**src/rtl/jk_excite_driver.sv**
```systemverilog
// Drives J/K of an external JK flip-flop so its Q walks through a latched bit
// pattern, checking the fed-back Q each cycle and flagging the first mismatch.
module jk_excite_driver #(
    parameter int DEPTH = 8,
    parameter int IW    = 3
) (
    input  logic             CLK,
    input  logic             rst_n,
    input  logic             start,
    input  logic [DEPTH-1:0] pattern,
    input  logic [IW:0]      len,
    input  logic             mode,
    input  logic             Q_fb,
    output logic             J,
    output logic             K,
    output logic             busy,
    output logic             done,
    output logic             error,
    output logic [IW-1:0]    err_idx
);

    localparam logic [2:0] S_IDLE  = 3'd0;
    localparam logic [2:0] S_INIT  = 3'd1;
    localparam logic [2:0] S_RUN   = 3'd2;
    localparam logic [2:0] S_CHECK = 3'd3;
    localparam logic [2:0] S_DONE  = 3'd4;

    localparam logic [IW:0]   DEPTH_L = (IW+1)'(DEPTH);
    localparam logic [IW:0]   LEN_ONE = (IW+1)'(1);
    localparam logic [IW-1:0] IDX_ONE = IW'(1);

    logic [2:0]       state;
    logic [DEPTH-1:0] pat_q;
    logic [IW:0]      len_q;
    logic             mode_q;
    logic [IW-1:0]    idx;
    logic             prev;

    logic             len_ok;
    logic             accept;
    logic             last_bit;
    logic             q_miss;
    logic [IW-1:0]    idx_inc;
    logic [IW-1:0]    chk_idx;
    logic [1:0]       jk_next;

    // Encode the transition prev -> nxt as a J/K pair for the selected mode.
    function automatic logic [1:0] jk_enc(input logic m, input logic p, input logic nxt);
        if (m) begin
            return {p ^ nxt, p ^ nxt};
        end
        return {nxt, ~nxt};
    endfunction

    assign len_ok   = (len != '0) && (len <= DEPTH_L);
    assign accept   = (state == S_IDLE) && start && len_ok;
    assign last_bit = ({1'b0, idx} == (len_q - LEN_ONE));
    // prev always holds the Q the flop should show during the current cycle.
    assign q_miss   = (Q_fb != prev);
    assign idx_inc  = idx + IDX_ONE;
    assign chk_idx  = ((state == S_RUN) && (idx != '0)) ? (idx - IDX_ONE) : idx;
    assign jk_next  = jk_enc(mode_q, pat_q[idx], pat_q[idx_inc]);

    // Run configuration is plain data: captured on accept, never reset.
    always_ff @(posedge CLK) begin
        if (accept) begin
            pat_q  <= pattern;
            len_q  <= len;
            mode_q <= mode;
        end
    end

    always_ff @(posedge CLK) begin
        if (!rst_n) begin
            state   <= S_IDLE;
            J       <= 1'b0;
            K       <= 1'b0;
            busy    <= 1'b0;
            done    <= 1'b0;
            error   <= 1'b0;
            err_idx <= '0;
            idx     <= '0;
            prev    <= 1'b0;
        end else begin
            done <= 1'b0;
            case (state)
                S_IDLE: begin
                    J    <= 1'b0;
                    K    <= 1'b0;
                    busy <= 1'b0;
                    if (start) begin
                        if (len_ok) begin
                            state   <= S_INIT;
                            busy    <= 1'b1;
                            error   <= 1'b0;
                            err_idx <= '0;
                            J       <= 1'b0;
                            K       <= 1'b1;
                            idx     <= '0;
                            prev    <= 1'b0;
                        end else begin
                            state   <= S_DONE;
                            done    <= 1'b1;
                            error   <= 1'b1;
                            err_idx <= '0;
                        end
                    end
                end
                S_INIT: begin
                    state  <= S_RUN;
                    idx    <= '0;
                    prev   <= 1'b0;
                    {J, K} <= jk_enc(mode_q, 1'b0, pat_q[0]);
                end
                S_RUN: begin
                    if (q_miss) begin
                        state   <= S_DONE;
                        busy    <= 1'b0;
                        done    <= 1'b1;
                        error   <= 1'b1;
                        err_idx <= chk_idx;
                        J       <= 1'b0;
                        K       <= 1'b0;
                    end else if (last_bit) begin
                        state <= S_CHECK;
                        prev  <= pat_q[idx];
                        J     <= 1'b0;
                        K     <= 1'b0;
                    end else begin
                        idx    <= idx_inc;
                        prev   <= pat_q[idx];
                        {J, K} <= jk_next;
                    end
                end
                S_CHECK: begin
                    state <= S_DONE;
                    busy  <= 1'b0;
                    done  <= 1'b1;
                    J     <= 1'b0;
                    K     <= 1'b0;
                    if (q_miss) begin
                        error   <= 1'b1;
                        err_idx <= chk_idx;
                    end
                end
                S_DONE: begin
                    state <= S_IDLE;
                    busy  <= 1'b0;
                    J     <= 1'b0;
                    K     <= 1'b0;
                end
                default: begin
                    state <= S_IDLE;
                    busy  <= 1'b0;
                    J     <= 1'b0;
                    K     <= 1'b0;
                end
            endcase
        end
    end

endmodule

```
**config.mk**
```make
export PLATFORM = ihp-sg13g2
export DESIGN_NAME = jk_excite_driver
export DESIGN_NICKNAME = d
export VERILOG_FILES = /design/src/rtl/jk_excite_driver.sv
export SDC_FILE = /design/constraint.sdc
export NUM_CORES = 1
export LEC_CHECK = 0
export BUFFER_PORTS_ARGS = -buffer_cell sg13g2_buf_2
export CAP_MARGIN = 5
export CORE_MARGIN = 25
export CORE_UTILIZATION = 60
export DETAILED_ROUTE_END_ITERATION = 10
export GPL_TIMING_DRIVEN = 0
export HOLD_SLACK_MARGIN = 0.1
export PLACE_DENSITY = 0.85
export SYNTH_ARGS = -nofsm -noshare
export SYNTH_HDL_FRONTEND = slang
export SYNTH_SLANG_ARGS = --single-unit
```
**constraint.sdc**
```tcl
create_clock -name CLK -period 2 [get_ports CLK]
set_input_delay 0 -clock CLK [delete_from_list [all_inputs] [get_ports CLK]]
set_output_delay 0 -clock CLK [all_outputs]
set_load 0.03 [all_outputs]
```
==> run summary <==
STA
• 81.4% — Final Cycle Share
• 0 — final setup violation count
• no — RSZ-0062 raised after global routing
• 0.614 GHz — Peak Freq
• 82.0% — Worst slew margin
• 0.0114 ns — Layout Skew
• 0.159 ns — worst hold slack across all endpoints
• 0.452 ns — Worst-Margin Slew
• 0 — Final Max Slew Viols
• 1.63 ns — shortest clock period the worst path allows after layout
• 0 ns — aggregate negative setup slack
• 0.372 ns — worst setup margin
• 0 — final count of hold timing violations
• 0 — pins over their fanout limit

Synth
• 164 — gate count of the mapped netlist
• dfrbpq_1 — ys flop type
• 47.9% — sequential element share of the synthesized area
• 17.5 um^2 — synthesized area per cell
• dfrbpq_1 — cell type contributing the most total cell area after synthesis
• 28 — #FFs+latches synth
• 2860 um^2 — Mapped Area
• 28 x dfrbpq_1, 18 x mux2_1, 14 x nor2_1 — cell types with the highest counts after synthesis
• 47.9% — fraction of synthesized cell area taken by the top area cell type
• dfrbpq_1 — most repeated cell in the gate-level netlist after synthesis
• 30 — unique cell type count in the Yosys netlist
• 1 — count of yosys warnings during synthesis
• dfrbpq_1 48%, mux2_1 11%, nor2_1 3.5% — ranking of synthesized cells by area

Status
• completed — outcome

Finish
• 0 — diodes inserted
• 259 — nets
• 240 — Cell Count, Final, Fillers Out
• 25.8% — area added between synthesis and finish
• 15.8% — share of layout cells above drive strength 1
• 3610 um^2 — area of all placed cells without fillers

Detailed routing
• 5440 um — drt total wl
• 1337 — total via count after detailed routing
• 0 — ANT nets after route
• 4 — DRT Pass-1 Iters
• 0 — DR DRC count
• 146 — initial drt markers
• 5.57 — per-cell via count in the routed design
• 22.7 um — routed length per placed instance

Critical path
• 0.30 ns — Largest stage delay, worst path
• 2.09 ns — data required time of the critical path
• 4 — buffer and inverter count on the worst path
• 8 — worst-path fanout max
• simple AND/OR/NAND/NOR gates — delay-heaviest family, CP
• flop — kind of capture point of the worst setup path
• 1.72 ns — data arrival time of the worst path
• buf_1 — cell repeated most along the worst path
• flop — Critical Path Start Type
• flop to flop — critical path class
• buf_8 > buf_1 > nand2b_1 > nor3_1 > nand2_2 > buf_4 > buf_1 > mux2_1 — CP Cell Sequence
• nor3_1 — cell at the slowest stage of the critical path

GRT
• 0 — sum of overflow across all layers after global routing
• 9 — maximum number of pins on one net before global-route repair
• 0 — number of antenna violations at the first check in global routing
• 5.65% — combined global-route utilization of all metal layers
• 1383 — via count of the first global-routing pass
• 8860 um — first-pass GRT wire length

Clock tree
• 28 — total number of clock tree sinks
• 15 — CTS Hold Buffers Added
• 2 — Max Root-Sink Buffers
• 0.08 ns — clock slew at reported path FFs
• 2 — H-tree depth
• buf_2 — root buffer selected by CTS
• 0 — count of buffers added by post-CTS timing repair for setup
• 5 — cts bufs inserted
• 0 — post-cts repair resize count
• 0.21 ns — clock insertion delay at the later pin of the skew report
• built — CTS tree

Die
• 0 — Well Taps
• 17 — FP Rows
• 119 um — die outline height
• 14200 um^2 — die area
• 119 um — width of the die
• 4410 um^2 — Core Region
• 25 — I/O pin count
• 65.0% — Initial Utilization

Placed design
• 0.393 ns — placement-stage worst setup slack
• 3310 um^2 — Cell Area, Placed
• 0.483 — final weighted congestion in routability-driven placement
• 220 — # placed instances
• 4020 um — post-DP HPWL
• 24 — Port Buf Inserts

Hold path
• primary input to flop — Worst Hold Class

Job
• 0 — reported max-cap violation count

Power and ir drop
• 365 nW/um^2 — total power density per cell area
• 0.0761 uW — Leakage
• 0.00298 V — Worst VDD drop

==> registers in the layout, indices dropped and copies added (netlist names) <==
name and flops:
J 1, K 1, busy 1, done 1, err_idx 3, error 1, idx 3, len_q 4
mode_q 1, pat_q 8, prev 1, state 3
==> cells by family after synthesis <==
kind of cell,synth area share (%)
AOI/OAI and AO/OA,10.6
other,0.253
buffers and inverters,4.94
muxes,13.4
xor gates and xnor gates,4.56
and+or+nand+nor,18.3
DFF,47.9
==> routing by layer <==
metal | wire length [um] | part of all wire [%] | vias up | global-route usage, %
Metal1 | - | - | 718 | -
Metal5 | 0 | 0 | - | 0
Metal2 | 3120 | 57 | 563 | 15.4
Metal4 | 269 | 4.9 | 0 | 0.233
Metal3 | 2050 | 38 | 56 | 7.88
==> worst min-delay path, cell delays in order <==
cell      delay (ns)
buf_2           0.07
xnor2_1         0.16
a221oi_1        0.10
==> final timing paths <==
check | start | end | slack, ns | depth (start not counted)
hold reg to reg | err_idx[2]$_SDFFE_PN0P_ | err_idx[2]$_SDFFE_PN0P_ | 0.31 | 2
setup reg to reg | state[1]$_SDFFE_PN0P_ | pat_q[2]$_DFFE_PP_ | 0.37 | 8
setup / recovery | state[1]$_SDFFE_PN0P_ | pat_q[2]$_DFFE_PP_ | 0.37 | 8
hold / removal | len[3] | error$_SDFFE_PN0P_ | 0.16 | 3
==> per-stage QoR <==
step | utilization [%] | power, uW
after floorplan | - | 1080
after CTS | 81.7 | 1310
final | 81.7 | 1310
after global placement | 74.3 | 1130
after detailed placement | 75.2 | 1140
after global routing | 81.7 | 1370
==> area by class of cell <==
| class | instances | area (um^2) |
|---|---|---|
| plain buffers | 5 | 79.8 |
| clock buffers | 5 | 45.4 |
| fillers | 171 | 806 |
| inverters | 11 | 61.7 |
| multi-input cells | 119 | 1340 |
| flip-flops and latches | 28 | 1370 |
| tie cells | 28 | 203 |
| repair buffers | 44 | 499 |
==> cell usage in the layout, fill, tap and decap left out <==
master | synthesis | routed
a21oi_1 | 11 | 11
a221oi_1 | 5 | 5
a22oi_1 | 3 | 3
and2_1 | 4 | 4
and3_1 | 1 | 1
buf_1 | 0 | 5
buf_2 | 2 | 31
buf_4 | 1 | 1
buf_8 | 2 | 2
dfrbpq_1 | 28 | 28
dlygate4sd3_1 | 0 | 15
inv_1 | 10 | 10
inv_2 | 1 | 1
mux2_1 | 18 | 18
mux2_2 | 1 | 1
mux4_1 | 1 | 1
nand2_1 | 8 | 8
nand2_2 | 1 | 1
nand2b_1 | 6 | 6
nand3_1 | 4 | 4
nand3b_1 | 1 | 1
nand4_1 | 1 | 1
nor2_1 | 14 | 14
nor2b_1 | 9 | 9
nor3_1 | 8 | 8
nor3_2 | 1 | 1
nor4_1 | 1 | 1
o21ai_1 | 11 | 11
or2_1 | 1 | 1
tiehi | 1 | 28
xnor2_1 | 7 | 7
xor2_1 | 2 | 2
==> power by group <==
part | total, uW | internal, uW | switching (uW)
Sequential | 889 | 849 | 40.2
Clock | 161 | 50.5 | 110
Combinational | 265 | 147 | 118
Total | 1310 | 1050 | 268
(Power assumes the default switching activity.)
